$ cat src/rtl/palindrome_pkg.sv
// Shared types and constants for the palindrome datapath: default word length
// and the serial packer state encoding.
package palindrome_pkg;

    localparam int unsigned PALINDROME_LEN = 4;

    typedef enum logic [1:0] {
        IDLE,
        COLLECT,
        HOLD
    } packer_state_t;

endpackage

$ cat src/rtl/serial_word_packer.sv
// Packs a serial bit stream MSB-first into WORD_LEN-bit words with a double buffer.
// Optional macro PACKER_PARITY_EN adds o_word_parity, registered alongside o_word.
module serial_word_packer
    import palindrome_pkg::*;
#(
    parameter int unsigned WORD_LEN = PALINDROME_LEN
) (
    input  logic                i_clk,
    input  logic                i_rst,
    input  logic                i_bit,
    input  logic                i_bit_valid,
    output logic                o_bit_ready,
    input  logic                i_flush,
    output logic [WORD_LEN-1:0] o_word,
    output logic                o_word_valid,
    input  logic                i_word_ready,
    output logic [15:0]         o_word_cnt
`ifdef PACKER_PARITY_EN
    ,
    output logic                o_word_parity
`endif
);

    localparam int unsigned CNT_W = $clog2(WORD_LEN);
    localparam logic [CNT_W-1:0] LAST_IDX = CNT_W'(WORD_LEN - 1);

    packer_state_t state_q, state_d;

    logic [CNT_W-1:0]    cnt_q, cnt_d;
    logic [WORD_LEN-2:0] shift_q, shift_d;
    logic [WORD_LEN-1:0] word_q, word_d;
    logic [15:0]         word_cnt_q, word_cnt_d;
    logic [WORD_LEN-1:0] new_word;

    logic word_valid;
    logic bit_ready;
    logic accept;
    logic last_bit;
    logic deliver;

    // State register and datapath registers
    always_ff @(posedge i_clk) begin
        if (i_rst) begin
            state_q    <= IDLE;
            cnt_q      <= '0;
            shift_q    <= '0;
            word_q     <= '0;
            word_cnt_q <= '0;
        end else begin
            state_q    <= state_d;
            cnt_q      <= cnt_d;
            shift_q    <= shift_d;
            word_q     <= word_d;
            word_cnt_q <= word_cnt_d;
        end
    end

    // Datapath next-state: shift register, bit counter, output word, delivery count
    always_comb begin
        accept     = i_bit_valid && bit_ready && !i_flush;
        last_bit   = accept && (cnt_q == LAST_IDX);
        deliver    = word_valid && i_word_ready;
        new_word   = {shift_q, i_bit};

        cnt_d      = cnt_q;
        shift_d    = shift_q;
        word_d     = word_q;
        word_cnt_d = word_cnt_q;

        if (i_flush) begin
            cnt_d   = '0;
            shift_d = '0;
        end else if (accept) begin
            cnt_d   = last_bit ? '0 : cnt_q + 1'b1;
            shift_d = new_word[WORD_LEN-2:0];
        end

        if (last_bit) begin
            word_d = new_word;
        end
        if (deliver) begin
            word_cnt_d = word_cnt_q + 16'd1;
        end
    end

    // Next-state: a load keeps/sets HOLD even when the old word leaves this cycle
    always_comb begin
        state_d = state_q;
        if (last_bit || (word_valid && !deliver)) begin
            state_d = HOLD;
        end else if (cnt_d != '0) begin
            state_d = COLLECT;
        end else begin
            state_d = IDLE;
        end
    end

    // Outputs: stall only when the last bit would overwrite an unaccepted word
    always_comb begin
        word_valid   = (state_q == HOLD);
        bit_ready    = !i_rst && !((cnt_q == LAST_IDX) && word_valid && !i_word_ready);
        o_bit_ready  = bit_ready;
        o_word_valid = word_valid;
        o_word       = word_q;
        o_word_cnt   = word_cnt_q;
    end

`ifdef PACKER_PARITY_EN
    logic parity_q;

    always_ff @(posedge i_clk) begin
        if (i_rst) begin
            parity_q <= 1'b0;
        end else if (last_bit) begin
            parity_q <= ^new_word;
        end
    end

    assign o_word_parity = parity_q;
`endif

endmodule
$ cat config.mk
export PLATFORM = ihp-sg13g2
export DESIGN_NAME = serial_word_packer
export DESIGN_NICKNAME = d
export VERILOG_FILES = /design/src/rtl/palindrome_pkg.sv /design/src/rtl/serial_word_packer.sv
export SDC_FILE = /design/constraint.sdc
export NUM_CORES = 1
export LEC_CHECK = 0
export BUFFER_PORTS_ARGS = -buffer_cell sg13g2_buf_2
export CORE_MARGIN = 20
export CORE_UTILIZATION = 49
export DETAILED_ROUTE_END_ITERATION = 8
export PLACE_DENSITY = 0.75
export SYNTH_ARGS = -nofsm -noshare
export SYNTH_HDL_FRONTEND = slang
export SYNTH_SLANG_ARGS = --single-unit
$ cat constraint.sdc
create_clock -name i_clk -period 1.1 [get_ports i_clk]
set_input_delay 0.22 -clock i_clk [delete_from_list [all_inputs] [get_ports i_clk]]
set_output_delay 0.22 -clock i_clk [all_outputs]
set_load 0.05 [all_outputs]
==> flow_summary.html, run 1 <==
<table>
<tr><th>Metric</th><th>Value</th></tr>
<tr><th colspan="2">Run status</th></tr>
<tr><td>Outcome</td><td>completed</td></tr>
<tr><th colspan="2">Pwr</th></tr>
<tr><td>Leakage power</td><td>between 100 and 150 nW</td></tr>
<tr><td>Worst voltage drop across the vdd grid</td><td>5530 µV</td></tr>
<tr><td>Power density normalized to cell area</td><td>between 500 and 600 nW/µm²</td></tr>
<tr><td>Final Total Pwr</td><td>1.78 mW</td></tr>
<tr><th colspan="2">Placement</th></tr>
<tr><td>Final Wtd Congestion</td><td>0.491</td></tr>
<tr><td># placed instances</td><td>around 200</td></tr>
<tr><td>Cell Area, Placed</td><td>about 2900 µm²</td></tr>
<tr><td>Post-DP HPWL</td><td>3460 µm</td></tr>
<tr><td>Port Buf Inserts</td><td>27</td></tr>
<tr><th colspan="2">Routing</th></tr>
<tr><td>Number of detailed-route iterations in the first pass</td><td>4</td></tr>
<tr><td>DR vias/cell</td><td>between 5 and 6</td></tr>
<tr><td>Final routed wire length divided by cell count</td><td>20.9 µm</td></tr>
<tr><td>Violation count after the first detailed-routing iteration</td><td>42</td></tr>
<tr><td>Via count</td><td>approximately 1.1k</td></tr>
<tr><td>Number of DRC violations after detailed routing</td><td>0</td></tr>
<tr><td>Remaining number of nets flagged by the antenna check after routing</td><td>0</td></tr>
<tr><td>Post-detailed-routing wire length</td><td>roughly 4400 µm</td></tr>
<tr><th colspan="2">Worst setup path</th></tr>
<tr><td>Data required time at the worst endpoint</td><td>about 880 ps</td></tr>
<tr><td>Worst reg-to-reg path cell count</td><td>5</td></tr>
<tr><td>Worst setup SP type</td><td>register</td></tr>
<tr><td>Cell family with most CP delay</td><td>simple AND/OR/NAND/NOR gates</td></tr>
<tr><td>Setup slack of the worst register-to-register path</td><td>70 ps</td></tr>
<tr><td>Kind of capture point of the worst setup path</td><td>output port</td></tr>
<tr><td>Delay of the slowest critical-path stage</td><td>roughly 200 ps</td></tr>
<tr><td>Source of the worst register-to-register timing path</td><td>o_word_cnt[4]$_SDFFE_PP0P_</td></tr>
<tr><td>Critical path class</td><td>register to output port</td></tr>
<tr><td>CP max-delay cell</td><td>dfrbpq_1</td></tr>
<tr><td>Buffer and inverter count on the worst path</td><td>1</td></tr>
<tr><td>Data arrival time of the critical path</td><td>about 820 ps</td></tr>
<tr><td>Reg2reg end</td><td>o_word_cnt[14]$_SDFFE_PP0P_</td></tr>
<tr><td>List of cells traversed by the critical path</td><td>nor2b_2 -&gt; and4_1 -&gt; nor2_1 -&gt; buf_4</td></tr>
<tr><td>Maximum fanout along the worst path</td><td>3</td></tr>
<tr><th colspan="2">Min path</th></tr>
<tr><td>Hold-critical path depth</td><td>2</td></tr>
<tr><td>Kind of path behind the tightest hold check</td><td>input pin to register</td></tr>
<tr><td>Launch point of the worst hold path</td><td>i_rst</td></tr>
<tr><td>WHS Endpoint</td><td>state_q[1]$_SDFF_PP0_</td></tr>
<tr><th colspan="2">STA</th></tr>
<tr><td>Minimum period implied by the final worst setup slack</td><td>1040 ps</td></tr>
<tr><td>Worst Skew</td><td>approximately 5.3 ps</td></tr>
<tr><td>Highest achievable clock rate</td><td>about 960 MHz</td></tr>
<tr><td>Number of max-fanout violations in the final report</td><td>0</td></tr>
<tr><td>Final Hold Vio Count</td><td>0</td></tr>
<tr><td>Setup repair after global routing missed its margin</td><td>true</td></tr>
<tr><td>Pins over their slew limit</td><td>0</td></tr>
<tr><td>Hold_ws</td><td>about 190 ps</td></tr>
<tr><td>Transition time at the pin with the least slew margin</td><td>233 ps</td></tr>
<tr><td>Setup Viol. Count Final</td><td>0</td></tr>
<tr><td>Part of the cycle the worst path needs</td><td>a little over nine tenths</td></tr>
<tr><td>Worst-case headroom to the max-slew limit</td><td>approximately nine tenths</td></tr>
<tr><th colspan="2">Layout</th></tr>
<tr><td>Number of fill cells in the layout</td><td>260</td></tr>
<tr><td>Top library cells by usage in the layout, fill and taps aside</td><td>tiehi, buf_2, dfrbpq_1</td></tr>
<tr><td>Post-synthesis to final-layout area growth</td><td>24.6%</td></tr>
<tr><td>Fraction of final layout cells sized beyond drive strength 1</td><td>between 20% and 30%</td></tr>
<tr><td>Number of cells in the finished layout apart from fillers</td><td>210</td></tr>
<tr><td>Post-route cell area</td><td>a little over 3000 µm²</td></tr>
<tr><td>Inserted Diodes</td><td>0</td></tr>
<tr><td>Number of nets in the final layout</td><td>approximately 220</td></tr>
<tr><th colspan="2">CTS</th></tr>
<tr><td>H-tree depth</td><td>2</td></tr>
<tr><td>Bufs on Longest Clock Path</td><td>2</td></tr>
<tr><td>Clock Sink Count</td><td>27</td></tr>
<tr><td>Root Buffer Master</td><td>buf_4</td></tr>
<tr><td>TritonCTS buffer count</td><td>5</td></tr>
<tr><td>Hold buffer count at CTS</td><td>0</td></tr>
<tr><td>Register clock-pin slew on the reported worst setup and hold paths</td><td>about 50 ps</td></tr>
<tr><td>Clock tree from TritonCTS</td><td>built</td></tr>
<tr><td>Clk Latency, worst-skew pair</td><td>around 200 ps</td></tr>
<tr><th colspan="2">Synthesis</th></tr>
<tr><td>Synthesized area per cell</td><td>between 15 and 20 µm²</td></tr>
<tr><td>Number of distinct library cells after synthesis</td><td>27</td></tr>
<tr><td>Synthesized netlist cell count</td><td>around 140</td></tr>
<tr><td>Mapped Area</td><td>2460 µm²</td></tr>
<tr><td>Flip-flop and latch count after synthesis</td><td>27</td></tr>
<tr><td>Total number of yosys warnings</td><td>1</td></tr>
<tr><td>Top FF cell, synth</td><td>dfrbpq_1</td></tr>
<tr><td>Sequential area share after synthesis</td><td>a little over half</td></tr>
<tr><th colspan="2">Floorplan</th></tr>
<tr><td>Count of boundary I/O pins</td><td>28</td></tr>
<tr><td>Starting density of the core</td><td>between 50% and 60%</td></tr>
<tr><td>Floorplan die width</td><td>111 µm</td></tr>
<tr><td>Core Rows</td><td>18</td></tr>
<tr><td>Floorplan core area</td><td>4800 µm²</td></tr>
<tr><td>Tapcell count</td><td>0</td></tr>
<tr><td>Chip Height</td><td>between 100 and 150 µm</td></tr>
<tr><td>Die ar.</td><td>around 12000 µm²</td></tr>
<tr><th colspan="2">Global route</th></tr>
<tr><td>Global routing usage summed across all routing layers</td><td>under 10%</td></tr>
<tr><td>Total grt overflow</td><td>0</td></tr>
<tr><td>Pin count of the biggest net entering global routing</td><td>9</td></tr>
<tr><td>Wire length of the first global-routing pass</td><td>just under 7000 µm</td></tr>
<tr><td>Via count of the first global-routing pass</td><td>roughly 1.2k</td></tr>
<tr><td>Initial antenna violation count</td><td>0</td></tr>
<tr><th colspan="2">Run</th></tr>
<tr><td>Number of violations of the max-capacitance limit</td><td>0</td></tr>
</table>
Yosys cell counts (all sizes together), types with 3 or more instances:
master | number | area share [%]
dfrbpq | 27 | 54
a21oi | 14 | 5.2
nor2 | 14 | 4.1
o21ai | 11 | 4.1
buf | 7 | 2.1
nand3 | 7 | 2.6
nor3 | 7 | 2.6
and2 | 6 | 2.2
inv | 6 | 1.3
or3 | 6 | 3.2
xnor2 | 6 | 3.5
mux2 | 5 | 3.7
nand4 | 5 | 2.2
nand2 | 4 | 1.2
nor2b | 3 | 1.1
how the worst max path moves through the flow:
| stage | cells after the start | to | start |
|---|---|---|---|
| final | 4 | o_bit_ready | state_q[1]$_SDFF_PP0_ |
| after global routing | 4 | o_bit_ready | state_q[1]$_SDFF_PP0_ |
| after CTS | 4 | o_bit_ready | state_q[1]$_SDFF_PP0_ |
| after detailed placement | 5 | o_word_cnt[15]$_SDFFE_PP0P_ | o_word_cnt[4]$_SDFFE_PP0P_ |
| after global placement | 6 | o_word_cnt[7]$_SDFFE_PP0P_ | i_word_ready |
| after floorplan | 4 | o_word_cnt[14]$_SDFFE_PP0P_ | o_word_cnt[4]$_SDFFE_PP0P_ |
through the flow:
| stage | TNS (ps) | setup WS (ps) | utilization [%] |
|---|---|---|---|
| 4_1_cts | 0 | 15.1 | 63.4 |
| 2_1_floorplan | -49.9 | -25.0 | - |
| 3_5_place_dp | 0 | 45.0 | 61.3 |
| 3_3_place_gp | 0 | 77.3 | 61.3 |
| 5_1_grt | -49.2 | -28.4 | 63.9 |
| 6_report | 0 | 55.3 | 63.9 |
routing by layer:
metal | track usage, % | wire length, µm
Metal2 | 13.3 | 2470
Metal3 | 8.06 | 1850
Metal4 | 0 | 83
Metal5 | 0 | 0
power by group:
| group | internal, mW | switching (mW) | total [mW] |
|---|---|---|---|
| clock network | 0.181 | 0.210 | 0.391 |
| registers | 1.33 | 0.00211 | 1.33 |
| logic | 0.0170 | 0.0373 | 0.0544 |
| total | 1.53 | 0.249 | 1.78 |
sequential cells by signal (all words and copies together), names as in the netlist:
register	count
o_word_cnt	16
shift_q	3
cnt_q	2
o_word	4
state_q	2
layout make-up:
cell class / count / area [µm²] / share of cell area [%]
Inverter: 6 / 32.7 / 1.06
Sequential cell: 27 / 1340 / 43.5
Multi-Input combinational cell: 102 / 1070 / 34.7
Timing Repair Buffer: 41 / 354 / 11.5
Clock buffer: 6 / 79.8 / 2.60
Tie cell: 27 / 196 / 6.39
Clock inverter: 1 / 5.44 / 0.177
logic make-up (layout without fill, tap and decap cells):
kind of cell | after synthesis | count (layout) | share of synthesized area [%]
muxes | 5 | 5 | 3.68
and+or+nand+nor | 62 | 62 | 24.0
AOI/OAI and AO/OA | 27 | 27 | 10.2
other | 1 | 27 | 0.295
DFF | 27 | 27 | 53.7
buffers and inverters | 13 | 54 | 3.46
xor gates and xnor gates | 8 | 8 | 4.72
timing repair:
item / in CTS / in global routing
resized for setup: 2 / 4
pin swaps: 1 / 0
setup buffers: 1 / 1
endpoints found under the setup margin: 2 / 7
No activity file was read; power rests on OpenSTA's default activity.
==> inputs of run 2 (changes only) <==
--- a/config.mk
+++ b/config.mk
@@ -6,9 +6,11 @@
 export NUM_CORES = 1
 export LEC_CHECK = 0
+export ABC_AREA = 1
 export BUFFER_PORTS_ARGS = -buffer_cell sg13g2_buf_2
 export CORE_MARGIN = 20
 export CORE_UTILIZATION = 49
 export DETAILED_ROUTE_END_ITERATION = 8
-export PLACE_DENSITY = 0.75
+export PLACE_DENSITY = 0.76
+export SKIP_LAST_GASP = 1
 export SYNTH_ARGS = -nofsm -noshare
 export SYNTH_HDL_FRONTEND = slang
==> constraint.sdc (replaced) <==
create_clock -name i_clk -period 1.1 [get_ports i_clk]
set_input_delay 0.165 -clock i_clk [delete_from_list [all_inputs] [get_ports i_clk]]
set_output_delay 0.165 -clock i_clk [all_outputs]
set_load 0.05 [all_outputs]
==> flow_summary.html, run 2 <==
<table>
<tr><th>Metric</th><th>Value</th></tr>
<tr><th colspan="2">Placement</th></tr>
<tr><td>Final Wtd Congestion</td><td>0.497 (+1.3%)</td></tr>
<tr><td>Post-DP HPWL</td><td>3310 µm (-4.5%)</td></tr>
<tr><td>Cell Area, Placed</td><td>2940 µm² (about the same)</td></tr>
<tr><td>Port Buf Inserts</td><td>27 (unchanged)</td></tr>
<tr><td>Dpl ws</td><td>-246 ps (-291 ps)</td></tr>
<tr><th colspan="2">Layout</th></tr>
<tr><td>Fraction of final layout cells sized beyond drive strength 1</td><td>29.1% (+7.7 points)</td></tr>
<tr><td>Combined area of the multi-input logic cells</td><td>904 µm² (-15%)</td></tr>
<tr><td>Top library cells by usage in the layout, fill and taps aside</td><td>buf_1, buf_2, tiehi, inv_1, dfrbpq_1</td></tr>
<tr><td>Number of fill cells in the layout</td><td>213 (-18%)</td></tr>
<tr><td>Post-route cell area</td><td>3280 µm² (+7.0%)</td></tr>
<tr><td>Max FFs per register</td><td>16 (unchanged)</td></tr>
<tr><td>Most common library cell in the layout ignoring fill and taps</td><td>buf_1</td></tr>
<tr><td>Post-synthesis to final-layout area growth</td><td>43.2%</td></tr>
<tr><td>Number of nets in the final layout</td><td>256 (+19%)</td></tr>
<tr><td>Final Util</td><td>75.0% (+11 points)</td></tr>
<tr><td>Inserted Diodes</td><td>0 (unchanged)</td></tr>
<tr><td>Register area</td><td>1330 µm² (-0.27%)</td></tr>
<tr><th colspan="2">Worst setup path</th></tr>
<tr><td>Setup slack of the worst register-to-register path</td><td>-240 ps (-310 ps)</td></tr>
<tr><td>Worst reg-to-reg path cell count</td><td>9 (+4)</td></tr>
<tr><td>List of cells traversed by the critical path</td><td>inv_1 -&gt; nor3_2 -&gt; nand4_1 -&gt; nor3_2 -&gt; nand3_1 -&gt; nor3_2 -&gt; buf_1 -&gt; a21oi_1 -&gt; nor3_2</td></tr>
<tr><td>Kind of capture point of the worst setup path</td><td>register</td></tr>
<tr><td>Critical path class</td><td>register to register</td></tr>
<tr><td>Crit path launch</td><td>o_word_cnt[2]$_SDFFE_PP0P_</td></tr>
<tr><td>Reg2reg end</td><td>o_word_cnt[14]$_SDFFE_PP0P_</td></tr>
<tr><td>Data required time at the worst endpoint</td><td>1190 ps (+310 ps)</td></tr>
<tr><td>CP max-delay cell</td><td>dfrbpq_2</td></tr>
<tr><td>Maximum fanout along the worst path</td><td>5 (+2)</td></tr>
<tr><td>Endpoint of the most critical setup path</td><td>o_word_cnt[14]$_SDFFE_PP0P_</td></tr>
<tr><td>Source of the worst register-to-register timing path</td><td>o_word_cnt[2]$_SDFFE_PP0P_</td></tr>
<tr><td>Worst setup SP type</td><td>register</td></tr>
<tr><td>Critical Path Most Common Cell</td><td>nor3_2</td></tr>
<tr><td>Delay of the slowest critical-path stage</td><td>200 ps (about the same)</td></tr>
<tr><td>Data arrival time of the critical path</td><td>1430 ps (+610 ps)</td></tr>
<tr><th colspan="2">STA</th></tr>
<tr><td>Final worst-path setup slack</td><td>-235 ps (-291 ps)</td></tr>
<tr><td>Worst Skew</td><td>13.2 ps (+7.95 ps)</td></tr>
<tr><td>Minimum period implied by the final worst setup slack</td><td>1340 ps (+291 ps)</td></tr>
<tr><td>Setup Viol. Count Final</td><td>11 (+11)</td></tr>
<tr><td>Part of the cycle the worst path needs</td><td>121% (+26 points)</td></tr>
<tr><td>Final Hold Vio Count</td><td>0 (unchanged)</td></tr>
<tr><td>Pins over their slew limit</td><td>0 (unchanged)</td></tr>
<tr><td>Transition time at the pin with the least slew margin</td><td>187 ps (-46.2 ps)</td></tr>
<tr><td>Setup repair after global routing missed its margin</td><td>true</td></tr>
<tr><td>Aggregate negative setup slack</td><td>-1320 ps (-1320 ps)</td></tr>
<tr><td>Highest achievable clock rate</td><td>749 MHz (-22%)</td></tr>
<tr><td>Worst-case headroom to the max-slew limit</td><td>92.5% (+1.8 points)</td></tr>
<tr><td>Number of max-fanout violations in the final report</td><td>0 (unchanged)</td></tr>
<tr><th colspan="2">Synthesis</th></tr>
<tr><td>Most repeated cell in the gate-level netlist after synthesis</td><td>nor2_1</td></tr>
<tr><td>Ranking of synthesized cells by area</td><td>dfrbpq_1, nor2_1, inv_1</td></tr>
<tr><td>Sequential area share after synthesis</td><td>57.7% (+4.0 points)</td></tr>
<tr><td>Post-synth top area share</td><td>57.7% (+4.0 points)</td></tr>
<tr><td>Number of distinct library cells after synthesis</td><td>19 (-30%)</td></tr>
<tr><td>Mapped Area</td><td>2290 µm² (-6.9%)</td></tr>
<tr><td>Commonest cells post-synth</td><td>nor2_1, dfrbpq_1, inv_1</td></tr>
<tr><td>Synthesized netlist cell count</td><td>148 (+3.5%)</td></tr>
<tr><td>Yosys top cell by area</td><td>dfrbpq_1</td></tr>
<tr><td>Total number of yosys warnings</td><td>1 (unchanged)</td></tr>
<tr><td>Synthesized area per cell</td><td>15.5 µm² (-10%)</td></tr>
<tr><td>Top FF cell, synth</td><td>dfrbpq_1</td></tr>
<tr><td>Flip-flop and latch count after synthesis</td><td>27 (unchanged)</td></tr>
<tr><th colspan="2">CTS</th></tr>
<tr><td>TritonCTS buffer count</td><td>5 (unchanged)</td></tr>
<tr><td>Bufs on Longest Clock Path</td><td>2 (unchanged)</td></tr>
<tr><td>Clk Latency, worst-skew pair</td><td>220 ps (+20 ps)</td></tr>
<tr><td>Hold buffer count at CTS</td><td>0 (unchanged)</td></tr>
<tr><td>Clock tree from TritonCTS</td><td>built</td></tr>
<tr><td>H-tree depth</td><td>2 (unchanged)</td></tr>
<tr><td>Root Buffer Master</td><td>buf_2</td></tr>
<tr><td>Register clock-pin slew on the reported worst setup and hold paths</td><td>80 ps (+30 ps)</td></tr>
<tr><td>Clock Sink Count</td><td>27 (unchanged)</td></tr>
<tr><th colspan="2">Routing</th></tr>
<tr><td>DR vias/cell</td><td>4.78 (-12%)</td></tr>
<tr><td>Number of DRC violations after detailed routing</td><td>0 (unchanged)</td></tr>
<tr><td>Final routed wire length divided by cell count</td><td>18.0 µm (-14%)</td></tr>
<tr><td>Violation count after the first detailed-routing iteration</td><td>72 (+71%)</td></tr>
<tr><td>Remaining number of nets flagged by the antenna check after routing</td><td>0 (unchanged)</td></tr>
<tr><td>Number of detailed-route iterations in the first pass</td><td>4 (unchanged)</td></tr>
<tr><td>Post-detailed-routing wire length</td><td>4530 µm (+2.9%)</td></tr>
<tr><td>Via count</td><td>1201 (+4.8%)</td></tr>
<tr><th colspan="2">Floorplan</th></tr>
<tr><td>Die ar.</td><td>11800 µm² (-4.4%)</td></tr>
<tr><td>Floorplan die width</td><td>108 µm (-2.2%)</td></tr>
<tr><td>Count of boundary I/O pins</td><td>28 (unchanged)</td></tr>
<tr><td>Core Rows</td><td>17 (-1)</td></tr>
<tr><td>Tapcell count</td><td>0 (unchanged)</td></tr>
<tr><td>Starting density of the core</td><td>52.4% (+1.1 points)</td></tr>
<tr><td>Chip Height</td><td>108 µm (-2.2%)</td></tr>
<tr><td>Floorplan core area</td><td>4380 µm² (-8.8%)</td></tr>
<tr><th colspan="2">Pwr</th></tr>
<tr><td>Leakage power</td><td>84.6 nW (-29%)</td></tr>
<tr><td>Worst voltage drop across the vdd grid</td><td>4770 µV (-14%)</td></tr>
<tr><td>Power density normalized to cell area</td><td>519 nW/µm² (-10%)</td></tr>
<tr><td>Final Total Pwr</td><td>1.70 mW (-4.0%)</td></tr>
<tr><th colspan="2">Min path</th></tr>
<tr><td>Kind of path behind the tightest hold check</td><td>input pin to register</td></tr>
<tr><td>Launch point of the worst hold path</td><td>i_bit</td></tr>
<tr><th colspan="2">Run</th></tr>
<tr><td>Number of violations of the max-capacitance limit</td><td>0 (unchanged)</td></tr>
<tr><th colspan="2">Global route</th></tr>
<tr><td>Initial antenna violation count</td><td>0 (unchanged)</td></tr>
<tr><td>Global routing usage summed across all routing layers</td><td>5.49% (+0.32 points)</td></tr>
<tr><td>Via count of the first global-routing pass</td><td>1267 (+7.6%)</td></tr>
<tr><td>Wire length of the first global-routing pass</td><td>7270 µm (+4.5%)</td></tr>
<tr><td>Pin count of the biggest net entering global routing</td><td>9 (unchanged)</td></tr>
<tr><td>Total grt overflow</td><td>0 (unchanged)</td></tr>
<tr><th colspan="2">Run status</th></tr>
<tr><td>Violations in the final reports</td><td>negative setup slack</td></tr>
<tr><td>Outcome</td><td>finished with violations</td></tr>
</table>
run 2: where the power goes:
group	internal [mW]	switching, mW
sequential	1.32	0.00196
combinational	0.0206	0.0415
clock	0.114	0.207
run 2: repair_timing:
item / 4_1_cts / 5_1_grt
gates cloned: 0 / 0
endpoints found under the setup margin: 9 / 22
pin swaps: 7 / 12
gates resized for setup: 4 / 24
endpoints found under the hold margin: 0 / 0
setup buffers: 15 / 9
run 2: worst min-delay path by stage:
stage	depth (start not counted)	slack [ps]	end
3_5_place_dp	2	290	shift_q[2]$_SDFFE_PP0P_
2_1_floorplan	2	270	shift_q[2]$_SDFFE_PP0P_
3_3_place_gp	2	280	o_word[2]$_SDFFE_PP0P_
4_1_cts	3	150	shift_q[0]$_SDFFE_PP0P_
5_1_grt	3	160	shift_q[0]$_SDFFE_PP0P_
6_report	3	160	shift_q[0]$_SDFFE_PP0P_
run 2: cells by family after synthesis:
| logic type | count (synthesis) | share of synthesized area, % |
|---|---|---|
| buffers and inverters | 29 | 7.28 |
| flip-flops | 27 | 57.7 |
| AND/OR/NAND/NOR | 72 | 27.2 |
| other | 1 | 0.316 |
| AO/OA/AOI/OAI | 19 | 7.52 |
run 2: cell type report:
class,count,area share [%]
sequential,27,40.6
multi-input combinational,91,27.5
timing repair buffer,71,18.9
tie,27,5.97
inverter,27,5.08
clock buffer,7,1.82
clock inverter,1,0.166
run 2: per-layer routing:
| layer | vias up | global-route usage, % | wire [µm] |
|---|---|---|---|
| Metal5 | - | 0 | 0 |
| Metal4 | 0 | 0 | 109 |
| Metal3 | 26 | 8.01 | 1720 |
| Metal2 | 501 | 14.8 | 2700 |
| Metal1 | 674 | - | - |
run 2: stage by stage:
stage,instances,hold slack [ps]
after global routing,251,156
after detailed placement,226,293
final,251,155
after CTS,249,151
after global placement,226,278
after floorplan,174,268
run 2: critical path, delay by kind of cell, from the launching register on:
| kind | cells | cell delay, ps |
|---|---|---|
| AO/OA/AOI/OAI | 1 | 90 |
| flip-flops | 1 | 200 |
| AND/OR/NAND/NOR | 6 | 760 |
| buffers and inverters | 2 | 160 |
==> inputs of run 3 (changes only) <==
Settings changed: PLACE_DENSITY 0.76 to unset, PLACE_DENSITY_LB_ADDON set to 0.25.
==> flow_summary.html, run 3 (synthesis results as in run 2) <==
<table>
<tr><th>Metric</th><th>Value</th></tr>
<tr><th colspan="2">Worst setup path</th></tr>
<tr><td>Cell family with most CP delay</td><td>simple AND/OR/NAND/NOR gates</td></tr>
<tr><td>Critical Path Most Common Cell</td><td>nor3_2</td></tr>
<tr><td>Data arrival time of the critical path</td><td>1390 ps (-40 ps)</td></tr>
<tr><td>Critical path class</td><td>register to register</td></tr>
<tr><td>Delay of the slowest critical-path stage</td><td>210 ps (about the same)</td></tr>
<tr><td>Data required time at the worst endpoint</td><td>1210 ps (+20 ps)</td></tr>
<tr><td>Maximum fanout along the worst path</td><td>4 (-1)</td></tr>
<tr><td>Buffer and inverter count on the worst path</td><td>1 (-1)</td></tr>
<tr><td>List of cells traversed by the critical path</td><td>nand2_2 -&gt; nor3_2 -&gt; nand4_1 -&gt; nor3_2 -&gt; nand3_1 -&gt; nor3_2 -&gt; buf_1 -&gt; nand4_1 -&gt; nand2_1 -&gt; nor2b_2</td></tr>
<tr><td>CP max-delay cell</td><td>dfrbpq_2</td></tr>
<tr><td>Worst setup SP type</td><td>register</td></tr>
<tr><td>Kind of capture point of the worst setup path</td><td>register</td></tr>
<tr><th colspan="2">Pwr</th></tr>
<tr><td>Worst voltage drop across the vdd grid</td><td>3880 µV (-19%)</td></tr>
<tr><td>Power density normalized to cell area</td><td>534 nW/µm² (+2.9%)</td></tr>
<tr><td>Final Total Pwr</td><td>1.70 mW (-0.14%)</td></tr>
<tr><td>Leakage power</td><td>85.8 nW (+1.4%)</td></tr>
<tr><th colspan="2">STA</th></tr>
<tr><td>Final Hold Vio Count</td><td>0 (unchanged)</td></tr>
<tr><td>Highest achievable clock rate</td><td>779 MHz (+4.1%)</td></tr>
<tr><td>Setup Viol. Count Final</td><td>12 (+1)</td></tr>
<tr><td>Worst-case headroom to the max-slew limit</td><td>93.3% (+0.73 points)</td></tr>
<tr><td>Minimum period implied by the final worst setup slack</td><td>1280 ps (-52.0 ps)</td></tr>
<tr><td>Transition time at the pin with the least slew margin</td><td>169 ps (-18.4 ps)</td></tr>
<tr><td>Hold_ws</td><td>163 ps (+7.95 ps)</td></tr>
<tr><td>Setup repair after global routing missed its margin</td><td>true</td></tr>
<tr><td>Worst Skew</td><td>9.37 ps (-3.86 ps)</td></tr>
<tr><td>Number of max-fanout violations in the final report</td><td>0 (unchanged)</td></tr>
<tr><td>Pins over their slew limit</td><td>0 (unchanged)</td></tr>
<tr><td>Final worst-path setup slack</td><td>-183 ps (+52.0 ps)</td></tr>
<tr><td>Part of the cycle the worst path needs</td><td>117% (-4.7 points)</td></tr>
<tr><th colspan="2">Routing</th></tr>
<tr><td>Post-detailed-routing wire length</td><td>4370 µm (-3.5%)</td></tr>
<tr><td>Remaining number of nets flagged by the antenna check after routing</td><td>0 (unchanged)</td></tr>
<tr><td>Via count</td><td>1181 (-1.7%)</td></tr>
<tr><td>Number of DRC violations after detailed routing</td><td>0 (unchanged)</td></tr>
<tr><td>Violation count after the first detailed-routing iteration</td><td>41 (-43%)</td></tr>
<tr><td>Final routed wire length divided by cell count</td><td>18.0 µm (-0.31%)</td></tr>
<tr><td>DR vias/cell</td><td>4.86 (+1.6%)</td></tr>
<tr><td>Number of detailed-route iterations in the first pass</td><td>4 (unchanged)</td></tr>
<tr><th colspan="2">Layout</th></tr>
<tr><td>Most common library cell in the layout ignoring fill and taps</td><td>buf_1</td></tr>
<tr><td>Post-synthesis to final-layout area growth</td><td>38.9%</td></tr>
<tr><td>Inserted Diodes</td><td>0 (unchanged)</td></tr>
<tr><td>Max FFs per register</td><td>16 (unchanged)</td></tr>
<tr><td>Post-route cell area</td><td>3190 µm² (-3.0%)</td></tr>
<tr><td>Top library cells by usage in the layout, fill and taps aside</td><td>buf_1, buf_2, tiehi, inv_1, dfrbpq_1</td></tr>
<tr><td>Number of cells in the finished layout apart from fillers</td><td>243 (-3.2%)</td></tr>
<tr><td>Number of nets in the final layout</td><td>248 (-3.1%)</td></tr>
<tr><td>Fraction of final layout cells sized beyond drive strength 1</td><td>30.9% (+1.8 points)</td></tr>
<tr><th colspan="2">Placement</th></tr>
<tr><td>Final Wtd Congestion</td><td>0.500 (+0.50%)</td></tr>
<tr><td># placed instances</td><td>225 (-0.44%)</td></tr>
<tr><td>Port Buf Inserts</td><td>27 (unchanged)</td></tr>
<tr><td>Dpl ws</td><td>-248 ps (-1.91 ps)</td></tr>
<tr><td>Post-DP HPWL</td><td>3340 µm (+1.1%)</td></tr>
<tr><td>Cell Area, Placed</td><td>2940 µm² (-0.25%)</td></tr>
<tr><th colspan="2">CTS</th></tr>
<tr><td>Clock tree from TritonCTS</td><td>built</td></tr>
<tr><td>Clk Latency, worst-skew pair</td><td>210 ps (about the same)</td></tr>
<tr><td>TritonCTS buffer count</td><td>5 (unchanged)</td></tr>
<tr><td>Hold buffer count at CTS</td><td>0 (unchanged)</td></tr>
<tr><td>Clock Sink Count</td><td>27 (unchanged)</td></tr>
<tr><td>Register clock-pin slew on the reported worst setup and hold paths</td><td>80 ps (about the same)</td></tr>
<tr><td>Bufs on Longest Clock Path</td><td>2 (unchanged)</td></tr>
<tr><td>Root Buffer Master</td><td>buf_2</td></tr>
<tr><td>H-tree depth</td><td>2 (unchanged)</td></tr>
<tr><th colspan="2">Floorplan</th></tr>
<tr><td>Core Rows</td><td>17 (unchanged)</td></tr>
<tr><td>Floorplan core area</td><td>4380 µm² (unchanged)</td></tr>
<tr><td>Starting density of the core</td><td>52.4% (unchanged)</td></tr>
<tr><td>Tapcell count</td><td>0 (unchanged)</td></tr>
<tr><td>Die ar.</td><td>11800 µm² (unchanged)</td></tr>
<tr><td>Chip Height</td><td>108 µm (unchanged)</td></tr>
<tr><td>Count of boundary I/O pins</td><td>28 (unchanged)</td></tr>
<tr><td>Floorplan die width</td><td>108 µm (unchanged)</td></tr>
<tr><th colspan="2">Run status</th></tr>
<tr><td>Outcome</td><td>finished with violations</td></tr>
<tr><td>Violations in the final reports</td><td>negative setup slack</td></tr>
<tr><th colspan="2">Global route</th></tr>
<tr><td>Global routing usage summed across all routing layers</td><td>5.35% (-0.14 points)</td></tr>
<tr><td>Total grt overflow</td><td>0 (unchanged)</td></tr>
<tr><td>Wire length of the first global-routing pass</td><td>7140 µm (-1.9%)</td></tr>
<tr><td>Pin count of the biggest net entering global routing</td><td>9 (unchanged)</td></tr>
<tr><td>Via count of the first global-routing pass</td><td>1229 (-3.0%)</td></tr>
<tr><td>Initial antenna violation count</td><td>0 (unchanged)</td></tr>
<tr><th colspan="2">Run</th></tr>
<tr><td>Number of violations of the max-capacitance limit</td><td>0 (unchanged)</td></tr>
<tr><th colspan="2">Min path</th></tr>
<tr><td>Kind of path behind the tightest hold check</td><td>input pin to register</td></tr>
</table>
## run 3: cell count changes in the layout (fill, tap and decap cells not counted), sizes merged
cell	delta
buf	-8
## run 3: final cells by class
type / count / area (µm²)
Clock buffer: 7 / 59.9
Clock inverter: 1 / 5.44
Fill cell: 234 / 1190
Inverter: 27 / 165
Multi-Input combinational cell: 91 / 889
Sequential cell: 27 / 1330
Tie cell: 27 / 196
Timing Repair Buffer: 63 / 539
## run 3: worst min-delay path: cells and delay by family
| family | cells | cell delay, ps |
|---|---|---|
| AO/OA/AOI/OAI | 2 | 120 |
| buffers and inverters | 1 | 60 |
## run 3: what timing repair did
item / in CTS / in global routing
endpoints found under the setup margin: 9 / 20
gates resized for setup: 2 / 24
setup buffers: 9 / 4
pin swaps: 8 / 13
hold endpoints to repair: 0 / 0
## run 3: metal layers
metal	vias to the layer above	share of wire, %	track usage, %	wire, µm
Metal5	-	0	0	0
Metal4	0	0.69	0	30
Metal3	13	40	7.92	1730
Metal2	514	60	14.3	2600
Metal1	654	-	-	-
## run 3: power by group
group	switching, mW	total, mW	internal, mW
logic	0.0421	0.0638	0.0217
registers	0.00238	1.32	1.32
clock network	0.203	0.317	0.115
## run 3: final timing paths
kind,startpoint,endpoint,slack [ps],cells past startpoint
worst max-delay path,o_word_cnt[1]$_SDFFE_PP0P_,o_word_cnt[15]$_SDFFE_PP0P_,-180,10
worst min-delay path,i_bit,shift_q[0]$_SDFFE_PP0P_,160,3
worst max register to register,o_word_cnt[1]$_SDFFE_PP0P_,o_word_cnt[15]$_SDFFE_PP0P_,-180,10
worst min register to register,o_word[0]$_SDFFE_PP0P_,o_word[0]$_SDFFE_PP0P_,310,2
## run 3: per-stage QoR
stage                     util, %  setup TNS, ps
after floorplan                 -          -1160
after global placement       67.0           -581
after detailed placement     67.0          -1040
after CTS                    70.3          -1130
after global routing         72.7          -2920
final                        72.7          -1010
